$ cat src/rtl/matmul_pkg.sv
// Shared sizing, state type and helpers for the matmul sequencer.
// Optional feature macro: MATMUL_BIAS_EN (adds the BIAS preload state).
package matmul_pkg;
   localparam int DATA_WIDTH  = 16;
   localparam int BUS_WIDTH   = 32;
   localparam int MAX_DIM     = BUS_WIDTH / DATA_WIDTH;
   localparam int SP_NTARGETS = 4;
   localparam int DIM_W       = $clog2(MAX_DIM) + 1;
   localparam int SPA_W       = $clog2(SP_NTARGETS * MAX_DIM);
   localparam int CALC_CNT_W  = $clog2(3 * MAX_DIM);

`ifdef MATMUL_BIAS_EN
   typedef enum logic [2:0] {IDLE, LOAD, BIAS, CALC, WRITE, DONE} ctrl_state_e;
`else
   typedef enum logic [2:0] {IDLE, LOAD, CALC, WRITE, DONE} ctrl_state_e;
`endif

   function automatic logic dim_ok(input int d, input int max_dim);
      return (d >= 1) && (d <= max_dim);
   endfunction
endpackage

$ cat src/rtl/matmul_sp_port.sv
// Scratchpad row port shared by the bias-read and result-write phases.
// Optional feature macro: MATMUL_BIAS_EN (enables the accumulator-load strobe).
module matmul_sp_port #(
   parameter int MAX_DIM     = matmul_pkg::MAX_DIM,
   parameter int SP_NTARGETS = matmul_pkg::SP_NTARGETS,
   localparam int DIM_W      = $clog2(MAX_DIM) + 1,
   localparam int ROW_W      = DIM_W - 1,
   localparam int TGT_W      = $clog2(SP_NTARGETS),
   localparam int SPA_W      = $clog2(SP_NTARGETS * MAX_DIM)
) (
   input  logic             clk,
   input  logic             rst_n,
   input  logic             rd_phase,
   input  logic             wr_phase,
   input  logic [DIM_W-1:0] n_dim,
   input  logic [TGT_W-1:0] target,
   input  logic             gnt,
   output logic             req,
   output logic             we,
   output logic [SPA_W-1:0] addr,
   output logic             last_gnt,
   output logic             acc_ld,
   output logic [ROW_W-1:0] acc_row
);
   import matmul_pkg::*;

   logic [ROW_W-1:0] row_q;
   logic             active;
   logic             granted;

   assign active   = rd_phase | wr_phase;
   assign granted  = active & gnt;
   assign last_gnt = granted && ({1'b0, row_q} == (n_dim - DIM_W'(1)));
   assign req      = active;
   assign we       = wr_phase;
   assign addr     = SPA_W'(target) * SPA_W'(MAX_DIM) + SPA_W'(row_q);

   // Row only moves on a grant, which keeps req/we/addr frozen through a stall.
   always_ff @(posedge clk or negedge rst_n) begin
      if (!rst_n) begin
         row_q <= '0;
      end else if (!active || last_gnt) begin
         row_q <= '0;
      end else if (granted) begin
         row_q <= row_q + ROW_W'(1);
      end
   end

`ifdef MATMUL_BIAS_EN
   // Read data arrives one cycle after the grant, so the load strobe is delayed to match.
   always_ff @(posedge clk or negedge rst_n) begin
      if (!rst_n) begin
         acc_ld  <= 1'b0;
         acc_row <= '0;
      end else begin
         acc_ld  <= rd_phase & gnt;
         acc_row <= (rd_phase & gnt) ? row_q : '0;
      end
   end
`else
   assign acc_ld  = 1'b0;
   assign acc_row = '0;
`endif
endmodule

$ cat src/rtl/matmul_ctrl.sv
// Sequencer FSM for the matmul engine: load, optional bias preload, compute, write-back.
// Optional feature macro: MATMUL_BIAS_EN (BIAS state and accumulator preload).
module matmul_ctrl #(
   parameter int DATA_WIDTH  = matmul_pkg::DATA_WIDTH,
   parameter int BUS_WIDTH   = matmul_pkg::BUS_WIDTH,
   parameter int MAX_DIM     = BUS_WIDTH / DATA_WIDTH,
   parameter int SP_NTARGETS = matmul_pkg::SP_NTARGETS,
   localparam int DIM_W      = $clog2(MAX_DIM) + 1,
   localparam int SPA_W      = $clog2(SP_NTARGETS * MAX_DIM),
   localparam int TGT_W      = $clog2(SP_NTARGETS),
   localparam int CALC_CNT_W = $clog2(3 * MAX_DIM)
) (
   input  logic             clk_i,
   input  logic             rst_ni,
   input  logic             start_i,
   input  logic [DIM_W-1:0] n_dim_i,
   input  logic [DIM_W-1:0] k_dim_i,
   input  logic [DIM_W-1:0] m_dim_i,
   input  logic [TGT_W-1:0] target_i,
   input  logic             bias_i,
   output logic             load_o,
   output logic             clr_acc_o,
   output logic             calc_en_o,
   output logic             acc_ld_o,
   output logic [DIM_W-2:0] acc_row_o,
   output logic             sp_req_o,
   output logic             sp_we_o,
   output logic [SPA_W-1:0] sp_addr_o,
   input  logic             sp_gnt_i,
   output logic             busy_o,
   output logic             done_o,
   output logic             err_o
);
   import matmul_pkg::*;

   ctrl_state_e           state_q, state_d;
   logic [DIM_W-1:0]      n_q, k_q, m_q;
   logic [TGT_W-1:0]      target_q;
   logic [CALC_CNT_W-1:0] calc_cnt_q;
   logic [CALC_CNT_W-1:0] calc_len;
   logic                  err_q;
   logic                  dims_ok;
   logic                  last_gnt;
   logic                  rd_phase;
   logic                  wr_phase;
`ifdef MATMUL_BIAS_EN
   logic                  bias_q;
`else
   logic                  unused_bias;
   assign unused_bias = bias_i;
`endif

   assign dims_ok  = dim_ok(int'(n_dim_i), MAX_DIM) && dim_ok(int'(k_dim_i), MAX_DIM)
                     && dim_ok(int'(m_dim_i), MAX_DIM);
   assign calc_len = CALC_CNT_W'(k_q) + CALC_CNT_W'(n_q) + CALC_CNT_W'(m_q)
                     - CALC_CNT_W'(2);
   assign err_o    = err_q;

   always_ff @(posedge clk_i or negedge rst_ni) begin
      if (!rst_ni) begin
         state_q <= IDLE;
      end else begin
         state_q <= state_d;
      end
   end

   // Job parameters are captured only on an accepted start; the error flag lives until then.
   always_ff @(posedge clk_i or negedge rst_ni) begin
      if (!rst_ni) begin
         n_q        <= '0;
         k_q        <= '0;
         m_q        <= '0;
         target_q   <= '0;
         err_q      <= 1'b0;
         calc_cnt_q <= '0;
`ifdef MATMUL_BIAS_EN
         bias_q     <= 1'b0;
`endif
      end else begin
         if (state_q == IDLE && start_i) begin
            n_q      <= n_dim_i;
            k_q      <= k_dim_i;
            m_q      <= m_dim_i;
            target_q <= target_i;
            err_q    <= !dims_ok;
`ifdef MATMUL_BIAS_EN
            bias_q   <= bias_i;
`endif
         end
         if (state_q == LOAD) begin
            calc_cnt_q <= calc_len;
         end else if (state_q == CALC && calc_cnt_q != '0) begin
            calc_cnt_q <= calc_cnt_q - CALC_CNT_W'(1);
         end
      end
   end

   always_comb begin
      state_d   = state_q;
      load_o    = 1'b0;
      clr_acc_o = 1'b0;
      calc_en_o = 1'b0;
      rd_phase  = 1'b0;
      wr_phase  = 1'b0;
      busy_o    = 1'b1;
      done_o    = 1'b0;
      case (state_q)
         IDLE: begin
            busy_o = 1'b0;
            if (start_i) begin
               state_d = dims_ok ? LOAD : DONE;
            end
         end
`ifdef MATMUL_BIAS_EN
         LOAD: begin
            load_o    = 1'b1;
            clr_acc_o = !bias_q;
            state_d   = bias_q ? BIAS : CALC;
         end
         BIAS: begin
            rd_phase = 1'b1;
            if (last_gnt) begin
               state_d = CALC;
            end
         end
`else
         LOAD: begin
            load_o    = 1'b1;
            clr_acc_o = 1'b1;
            state_d   = CALC;
         end
`endif
         CALC: begin
            calc_en_o = 1'b1;
            if (calc_cnt_q <= CALC_CNT_W'(1)) begin
               state_d = WRITE;
            end
         end
         WRITE: begin
            wr_phase = 1'b1;
            if (last_gnt) begin
               state_d = DONE;
            end
         end
         DONE: begin
            done_o  = 1'b1;
            state_d = IDLE;
         end
         default: begin
            busy_o  = 1'b0;
            state_d = IDLE;
         end
      endcase
   end

   matmul_sp_port #(
      .MAX_DIM     (MAX_DIM),
      .SP_NTARGETS (SP_NTARGETS)
   ) u_sp_port (
      .clk      (clk_i),
      .rst_n    (rst_ni),
      .rd_phase (rd_phase),
      .wr_phase (wr_phase),
      .n_dim    (n_q),
      .target   (target_q),
      .gnt      (sp_gnt_i),
      .req      (sp_req_o),
      .we       (sp_we_o),
      .addr     (sp_addr_o),
      .last_gnt (last_gnt),
      .acc_ld   (acc_ld_o),
      .acc_row  (acc_row_o)
   );
endmodule

$ cat config.mk
export PLATFORM = ihp-sg13g2
export DESIGN_NAME = matmul_ctrl
export DESIGN_NICKNAME = d
export VERILOG_FILES = /design/src/rtl/matmul_pkg.sv /design/src/rtl/matmul_sp_port.sv /design/src/rtl/matmul_ctrl.sv
export SDC_FILE = /design/constraint.sdc
export NUM_CORES = 1
export LEC_CHECK = 0
export BUFFER_PORTS_ARGS = -buffer_cell sg13g2_buf_2
export CAP_MARGIN = 20
export CORE_AREA = 25 25 95 98
export CTS_CLUSTER_DIAMETER = 150
export DETAILED_ROUTE_END_ITERATION = 6
export DIE_AREA = 0 0 120 123
export PLACE_DENSITY = 0.64
export SLEW_MARGIN = 20
export SYNTH_ARGS = -nofsm -noshare
export SYNTH_HDL_FRONTEND = slang
export SYNTH_SLANG_ARGS = --single-unit
$ cat constraint.sdc
create_clock -name clk_i -period 1.9 [get_ports clk_i]
set_clock_uncertainty 0.2 [all_clocks]
set_input_delay 0.38 -clock clk_i [delete_from_list [all_inputs] [get_ports clk_i]]
set_output_delay 0.38 -clock clk_i [all_outputs]
set_load 0.1 [all_outputs]
==> results of run 1 <==
## registers in the layout, summed over array words and instances (netlist names)
name             cells
target_q             2
k_q                  2
n_q                  2
u_sp_port.row_q      1
m_q                  2
state_q              3
err_o                1
calc_cnt_q           3
## path summary, 6_finish.rpt
path                            cells past startpoint  slack, ps  endpoint
min in group asynchronous                           2        410    k_q[1]
worst max-delay path                                4        340  sp_req_o
worst min-delay path                                2        100     err_o
worst min register to register                      2        100     err_o
max in group asynchronous                           2       1040     err_o
worst max register to register                      4        650    m_q[1]
## worst max-delay path, delay by kind of cell, from the launching register on
kind | cells | cell delay (ps)
and+or+nand+nor | 2 | 270
DFF | 1 | 240
buffers and inverters | 2 | 280
## final cells by class
type | instances | area (µm²) | area share
tie cells | 2 | 14.5 | 0.00781
flip-flops and latches | 16 | 784 | 0.422
repair buffers | 25 | 221 | 0.119
inverters | 8 | 43.5 | 0.0234
clock buffers | 5 | 45.4 | 0.0244
multi-input cells | 64 | 749 | 0.403
## layout by cell type (no fill, tap or decap), drive strengths merged, types with 2 or more instances in the layout
master  instances
buf            30
dfrbpq         16
mux2           12
inv             8
nor2            7
nand2           6
xnor2           6
a21oi           6
nor2b           4
o21ai           4
and2            3
nand3           3
xor2            3
nand2b          2
nand3b          2
tielo           2
## stage by stage
| stage | setup slack, ps | total power, mW | util | area (µm²) | cells |
|---|---|---|---|---|---|
| 2_1_floorplan | 139 | 0.483 | - | 1640 | 96 |
| 3_3_place_gp | 554 | 0.499 | 0.385 | 1810 | 115 |
| 3_5_place_dp | 550 | 0.500 | 0.385 | 1810 | 115 |
| 4_1_cts | 340 | 0.620 | 0.395 | 1860 | 120 |
| 5_1_grt | 243 | 0.635 | 0.395 | 1860 | 120 |
| 6_report | 339 | 0.617 | 0.395 | 1860 | 120 |
## cells by family (layout without fill, tap and decap cells)
logic type | after synthesis | count (layout) | synth area share
flip-flops | 16 | 16 | 0.479
multiplexers | 12 | 12 | 0.134
AO/OA/AOI/OAI | 12 | 12 | 0.0710
other | 1 | 2 | 0.00444
AND/OR/NAND/NOR | 31 | 31 | 0.173
XOR/XNOR | 9 | 9 | 0.0799
buffers and inverters | 14 | 38 | 0.0577
## where the power goes
part           total [mW]  internal [mW]  switching, mW
registers           0.450          0.447        0.00223
clock network       0.125         0.0520         0.0725
logic              0.0431         0.0126         0.0305
## routing by layer
metal   global-route usage  routed length, µm  up-vias
Metal4                   0                  3        0
Metal1                   -                  -      374
Metal5                   0                  0        -
Metal3              0.0556               1480        2
Metal2              0.0702               1610      300
==> impl_metrics.tcl, run 1 <==
set metrics [dict create \
    synthTopCellsByArea "dfrbpq_1, mux2_1, xnor2_1" \
    final_max_slew_viol_count 0 \
    cts-root-buf "buf_2" \
    dr.pass1.iters 4 \
    worstMarginPinSlew_ps 247 \
    fillerInstances 304 \
    cts_setup_buffers 0 \
    gr-total-overflow 0 \
    drv_cap 0 \
    hp-class "flop to flop" \
    crit_slowest_cell "dfrbpq_1" \
    max_slew_margin 0.902 \
    yosys.area.top_type_share 0.479 \
    setup_viol 0 \
    synth_area_um2 1630 \
    yosysUniqueCellTypes 25 \
    drive_gt1_frac 0.250 \
    antenna_found_initial 0 \
    num_vias 676 \
    drv_fanout 0 \
    die_h_um 123 \
    critical_path.max_stage_delay_ps 240 \
    drtIter0Drc 49 \
    power.leakage_nw 185 \
    synth-seq-area-share 0.479 \
    wl_mm 3.10 \
    path_class "flop to primary output" \
    cp.arrival_ps 980 \
    die_x_um 120 \
    p_per_area_nw_per_um2 332 \
    io_pins 26 \
    grt_pass1_vias 752 \
    finalCriticalPeriod_ps 1560 \
    fmax_mhz 641 \
    avgRoutedWirePerCell_um 25.8 \
    clock_latency_ps 180 \
    yosysTopAreaCell "dfrbpq_1" \
    grt_pass1_wl_mm 4.94 \
    start_util 0.348 \
    crit_start "state_q[0]" \
    grt_max_degree 9 \
    cts-resized-gates 0 \
    cts_hold_buf 0 \
    track_usage 0.0312 \
    n_tap_cell 0 \
    rows 18 \
    end_kind "primary output" \
    start_kind "flop" \
    peakVddDrop_uv 2890 \
    syn_to_final_growth_pct 13.7 \
    rsz0062_at_grt "no" \
    clock_sink_count 16 \
    cp_data_required_time_ps 1320 \
    clkTransAtPathRegs_ps 50 \
    yosysMostFrequentCell "dfrbpq_1" \
    drc 0 \
    via_per_inst 5.63 \
    final.setup.tns_ps 0 \
    antenna_cells 0 \
    ys_top_cells_by_count "dfrbpq_1, mux2_1, inv_1" \
    ys.flop_type "dfrbpq_1" \
    avgSynthCellArea_um2 17.2 \
    netlist_instances 95 \
    place_congestion 0.529 \
    cts_tree "built" \
    ant_nets 0 \
    r2r-start "state_q[2]" \
    io_buffer_count 22 \
    dieArea_um2 14800 \
    fin_crit_sh 0.821 \
    hp-start "err_o" \
    yosys_warnings 1 \
    hpwl_mm 2.58 \
    fin_nets 135 \
    hold_viol 0 \
    status "complete, no violations" \
    ys_ff_latch 16 \
    whs_ps 95.9 \
    crit_chain "nor2b_1 > nand2_1 > inv_1 > buf_2" \
    crit_fanout 6 \
    core_um2 4700 \
    clock_path_buffers 2 \
    htree_levels 2 \
    cts_buffers 5 \
]
Power figures use the tool's default switching activity.
==> inputs of run 2 (changes only) <==
==> constraint.sdc (replaced) <==
create_clock -name clk_i -period 1.6 [get_ports clk_i]
set_clock_uncertainty 0.2 [all_clocks]
set_input_delay 0.32 -clock clk_i [delete_from_list [all_inputs] [get_ports clk_i]]
set_output_delay 0.32 -clock clk_i [all_outputs]
set_load 0.1 [all_outputs]
==> run 2 against run 1 <==
Routed wire length decreased by 3.1%. Sequential power increased by 19%. Sequential cell count unchanged. Cell area is the same. Critical endpoint is now sp_we_o. Highest routed layer unchanged.
==> impl_metrics.tcl, run 2 (synthesis results as in run 1) <==
set metrics [dict create \
    status "complete, no violations" \
    n_tap_cell 0 \
    reg2reg_to "k_q[0]" \
    reg2reg_slack_ps 360 \
    io_buffer_count 22 \
    final_max_slew_viol_count 0 \
    die_h_um 123 \
    power.leakage_nw 184 \
    crit_chain "nor2b_1 > nand2_1 > inv_1 > buf_2" \
    cp_data_required_time_ps 1080 \
    drtIter0Drc 38 \
    avgRoutedWirePerCell_um 25.0 \
    p_total_mw 0.731 \
    peakVddDrop_uv 3280 \
    dp_slack_ps 298 \
    crit_buf_inv 2 \
    cp.depth 4 \
    crit_slowest_cell "dfrbpq_1" \
    worstMarginPinSlew_ps 246 \
    track_usage 0.0312 \
    final_common_cell "buf_2" \
    fmax_mhz 665 \
    dp.cells 115 \
    fin_nets 135 \
    final_cells 120 \
    place_congestion 0.511 \
    antenna_cells 0 \
    rows 18 \
    min_to "err_o" \
    path_class "flop to primary output" \
    cts_buffers 5 \
    cp_top_family "buffers and inverters" \
    cts_tree "built" \
    power_frac_seq 0.731 \
    reg_top3 "calc_cnt_q x3, state_q x3" \
    grt_pass1_vias 760 \
    drv_cap 0 \
    gr-total-overflow 0 \
    clockPowerShare 0.200 \
    fin_ws_ps 96.7 \
    wl_mm 3.00 \
    internal_power_mw 0.608 \
    cts_hold_buf 0 \
    cp.arrival_ps 980 \
    clkTransAtPathRegs_ps 50 \
    num_vias 673 \
    clock_sink_count 16 \
    p_per_area_nw_per_um2 393 \
    max_slew_margin 0.902 \
    via_per_inst 5.61 \
    rsz0062_at_grt "yes" \
    drv_fanout 0 \
    dr.pass1.iters 4 \
    dieArea_um2 14800 \
    grt_pass1_wl_mm 4.82 \
    die_x_um 120 \
    io_pins 26 \
    hpwl_mm 2.48 \
    crit_fanout 6 \
    cts-root-buf "buf_2" \
    ant_nets 0 \
    final_cell_mix "buf_2, dfrbpq_1, mux2_1" \
    hold_viol 0 \
    p_sw_frac 0.168 \
    drc 0 \
    start_util 0.348 \
    drive_gt1_frac 0.250 \
    p_switching_mw 0.122 \
    htree_levels 2 \
    finalCriticalPeriod_ps 1500 \
    r2r_cells 4 \
    hp-start "err_o" \
    setup_viol 0 \
    hp-class "flop to flop" \
    antenna_found_initial 0 \
    clock_path_buffers 2 \
    start_kind "flop" \
    min_path_cells 2 \
    clock_latency_ps 190 \
    whs_ps 99.5 \
    combPwrFrac 0.069 \
    core_um2 4700 \
    syn_to_final_growth_pct 13.7 \
    end_kind "primary output" \
    r2r-start "state_q[2]" \
    grt_max_degree 9 \
    fin_crit_sh 0.940 \
    critical_path.max_stage_delay_ps 250 \
]
run 2: layer usage:
layer	wire length [µm]	GRT usage
Metal2	1540	0.0721
Metal3	1430	0.0541
Metal5	0	0
Metal4	37	0
run 2: power by group through the flow:
stage	Sequential [mW]	Clock (mW)	Combinational, mW
detailed placement	0.542	0	0.0507
global placement	0.541	0	0.0508
global route	0.533	0.168	0.0549
CTS	0.534	0.151	0.0512
floorplan	0.541	0	0.0319
finish	0.534	0.146	0.0507
run 2: area by class of cell:
class / count / area, µm²
fillers: 309 / 2840
flip-flops and latches: 16 / 784
multi-input cells: 64 / 749
repair buffers: 25 / 221
clock buffers: 5 / 45.4
inverters: 8 / 43.5
tie cells: 2 / 14.5
run 2: how the worst max path moves through the flow:
| stage | startpoint | to | slack, ps |
|---|---|---|---|
| after floorplan | state_q[0] | sp_we_o | 7 |
| after global placement | state_q[0] | sp_req_o | 310 |
| after detailed placement | state_q[0] | sp_we_o | 300 |
| after CTS | state_q[0] | sp_we_o | 80 |
| after global routing | state_q[0] | sp_req_o | -6 |
| final | state_q[0] | sp_we_o | 100 |
run 2: through the flow:
step | area [µm²] | TNS [ps] | util
after floorplan | 1650 | 0 | -
after global placement | 1810 | 0 | 0.385
after detailed placement | 1810 | 0 | 0.385
after CTS | 1860 | 0 | 0.395
after global routing | 1860 | -11.5 | 0.395
final | 1860 | 0 | 0.395
run 2: worst register-to-register path: cells and delay by family (launching register included):
kind,cells,stage delay (ps)
muxes,1,190
buffers and inverters,1,220
DFF,1,250
and+or+nand+nor,2,270
run 2: repair_timing:
action	CTS	global route
resized for setup	0	0
setup endpoints to repair	0	2
setup buffers	0	0
==> inputs of run 3 (changes only) <==
--- a/config.mk
+++ b/config.mk
@@ -12,6 +12,7 @@
 export DETAILED_ROUTE_END_ITERATION = 6
 export DIE_AREA = 0 0 120 123
 export PLACE_DENSITY = 0.64
+export SETUP_SLACK_MARGIN = 0.5
 export SLEW_MARGIN = 20
 export SYNTH_ARGS = -nofsm -noshare
 export SYNTH_HDL_FRONTEND = slang
==> constraint.sdc (replaced) <==
create_clock -name clk_i -period 1.6 [get_ports clk_i]
set_clock_uncertainty 0.2 [all_clocks]
set_input_delay 0.32 -clock clk_i [delete_from_list [all_inputs] [get_ports clk_i]]
set_output_delay 0.32 -clock clk_i [all_outputs]
set_load 0.05 [all_outputs]
==> run 3 against run 2 <==
Sequential cell count is the same. Global-route usage grew 0.069 points. Hold slack is essentially flat. Clock-buffer cell count grew 3. Via count grew 10%. Core utilization grew 7.2 points. Cell count grew 18%. Combinational power shrank 12%. Power grew 3.1%. Worst setup slack gained 210 ps. Cell area grew 18%. Largest power group unchanged. Highest routed layer unchanged.
==> impl_metrics.tcl, run 3 (synthesis results as in run 1) <==
set metrics [dict create \
    reg_top3 "calc_cnt_q x3, state_q x3" \
    core_um2 4700 \
    hold_viol 0 \
    power_frac_seq 0.710 \
    cp_data_required_time_ps 1080 \
    fin_nets 153 \
    avgRoutedWirePerCell_um 23.2 \
    final_max_slew_viol_count 0 \
    grt_pass1_wl_mm 5.07 \
    multi_input_area_um2 769 \
    internal_power_mw 0.634 \
    syn_to_final_growth_pct 34.3 \
    final_core_util 0.467 \
    whs_ps 99.5 \
    hp-class "flop to flop" \
    antenna_found_initial 0 \
    min_path_cells 2 \
    clockPowerShare 0.231 \
    num_vias 741 \
    path_class "flop to primary output" \
    cts_hold_buf 0 \
    hpwl_mm 2.47 \
    p_total_mw 0.754 \
    finalCriticalPeriod_ps 1290 \
    setup_viol 0 \
    worstMarginPinSlew_ps 189 \
    drc 0 \
    wl_mm 3.27 \
    p_per_area_nw_per_um2 343 \
    via_per_inst 5.26 \
    die_x_um 120 \
    n_tap_cell 0 \
    final.setup.tns_ps 0 \
    r2r_cells 7 \
    drv_fanout 0 \
    place_area_um2 1840 \
    combPwrFrac 0.059 \
    start_util 0.348 \
    ant_nets 0 \
    cts_tree "built" \
    track_usage 0.0319 \
    seq_area_um2 795 \
    fillerInstances 279 \
    clock_path_buffers 2 \
    fin_crit_sh 0.808 \
    reg2reg_slack_ps 390 \
    end_kind "primary output" \
    cts-root-buf "buf_2" \
    power.leakage_nw 172 \
    rows 18 \
    clock_sink_count 16 \
    p_sw_frac 0.158 \
    io_pins 26 \
    gr-total-overflow 0 \
    drive_gt1_frac 0.355 \
    status "complete, no violations" \
    min_to "err_o" \
    hp-start "err_o" \
    grt_pass1_vias 782 \
    die_h_um 123 \
    drv_cap 0 \
    htree_levels 2 \
    dieArea_um2 14800 \
    max_slew_margin 0.925 \
    fmax_mhz 773 \
    rsz0062_at_grt "yes" \
    drtIter0Drc 66 \
    cp.arrival_ps 770 \
    antenna_cells 0 \
    dr.pass1.iters 4 \
    p_switching_mw 0.119 \
    stdcell_area_um2 2200 \
    place_congestion 0.476 \
    io_buffer_count 22 \
    final_common_cell "buf_2" \
    clock_latency_ps 180 \
    reg2reg_to "state_q[0]" \
    cts_buffers 5 \
    clkTransAtPathRegs_ps 50 \
    grt_max_degree 8 \
    final_cell_mix "buf_2, buf_1, mux2_1" \
    r2r-start "state_q[0]" \
    peakVddDrop_uv 3320 \
    start_kind "flop" \
    crit_fanout 5 \
]
-- run 3: cell types whose count changed in the layout (fill, tap and decap cells not counted), sizes merged --
cell,previous run,this run
buf,30,51
-- run 3: worst max path at each step --
stage / startpoint / endpoint / slack (ps) / cells past startpoint
2_1_floorplan: state_q[0] / load_o / 430 / 3
3_3_place_gp: start_i / state_q[0] / 350 / 5
4_1_cts: state_q[0] / load_o / 300 / 3
5_1_grt: state_q[0] / load_o / 240 / 3
6_report: state_q[0] / load_o / 310 / 3
3_5_place_dp: start_i / state_q[0] / 330 / 5
-- run 3: power by group through the flow --
stage	sequential (mW)	clock (mW)	combinational [mW]
6_report	0.535	0.174	0.0447
5_1_grt	0.534	0.196	0.0485
4_1_cts	0.534	0.177	0.0417
3_5_place_dp	0.542	0	0.0401
3_3_place_gp	0.542	0	0.0394
2_1_floorplan	0.542	0	0.0209
-- run 3: critical path, stage by stage, from the launching register on --
cell	delay (ps)
dfrbpq_2	220
nor2b_2	120
and2_2	150
buf_8	100
-- run 3: stage by stage --
step,instances,setup slack [ps]
final,141,307
after global routing,141,238
after CTS,135,299
after detailed placement,115,335
after global placement,115,345
after floorplan,96,425
-- run 3: timing repair --
action | in CTS | in global routing
setup buffers | 12 | 6
pin swaps | 5 | 10
endpoints found under the setup margin | 16 | 23
resized for setup | 17 | 12
-- run 3: layout make-up --
type | instances | share of cell area
clock buffer | 8 | 0.0306
inverter | 8 | 0.0240
multi-input combinational | 64 | 0.350
sequential | 16 | 0.362
tie | 2 | 0.00661
timing repair buffer | 43 | 0.226
-- run 3: metal layers --
layer	wire, µm	track usage	vias up
Metal1	-	-	415
Metal2	1930	0.0844	318
Metal3	1290	0.0467	8
Metal4	43	0	0
Metal5	0	0	-
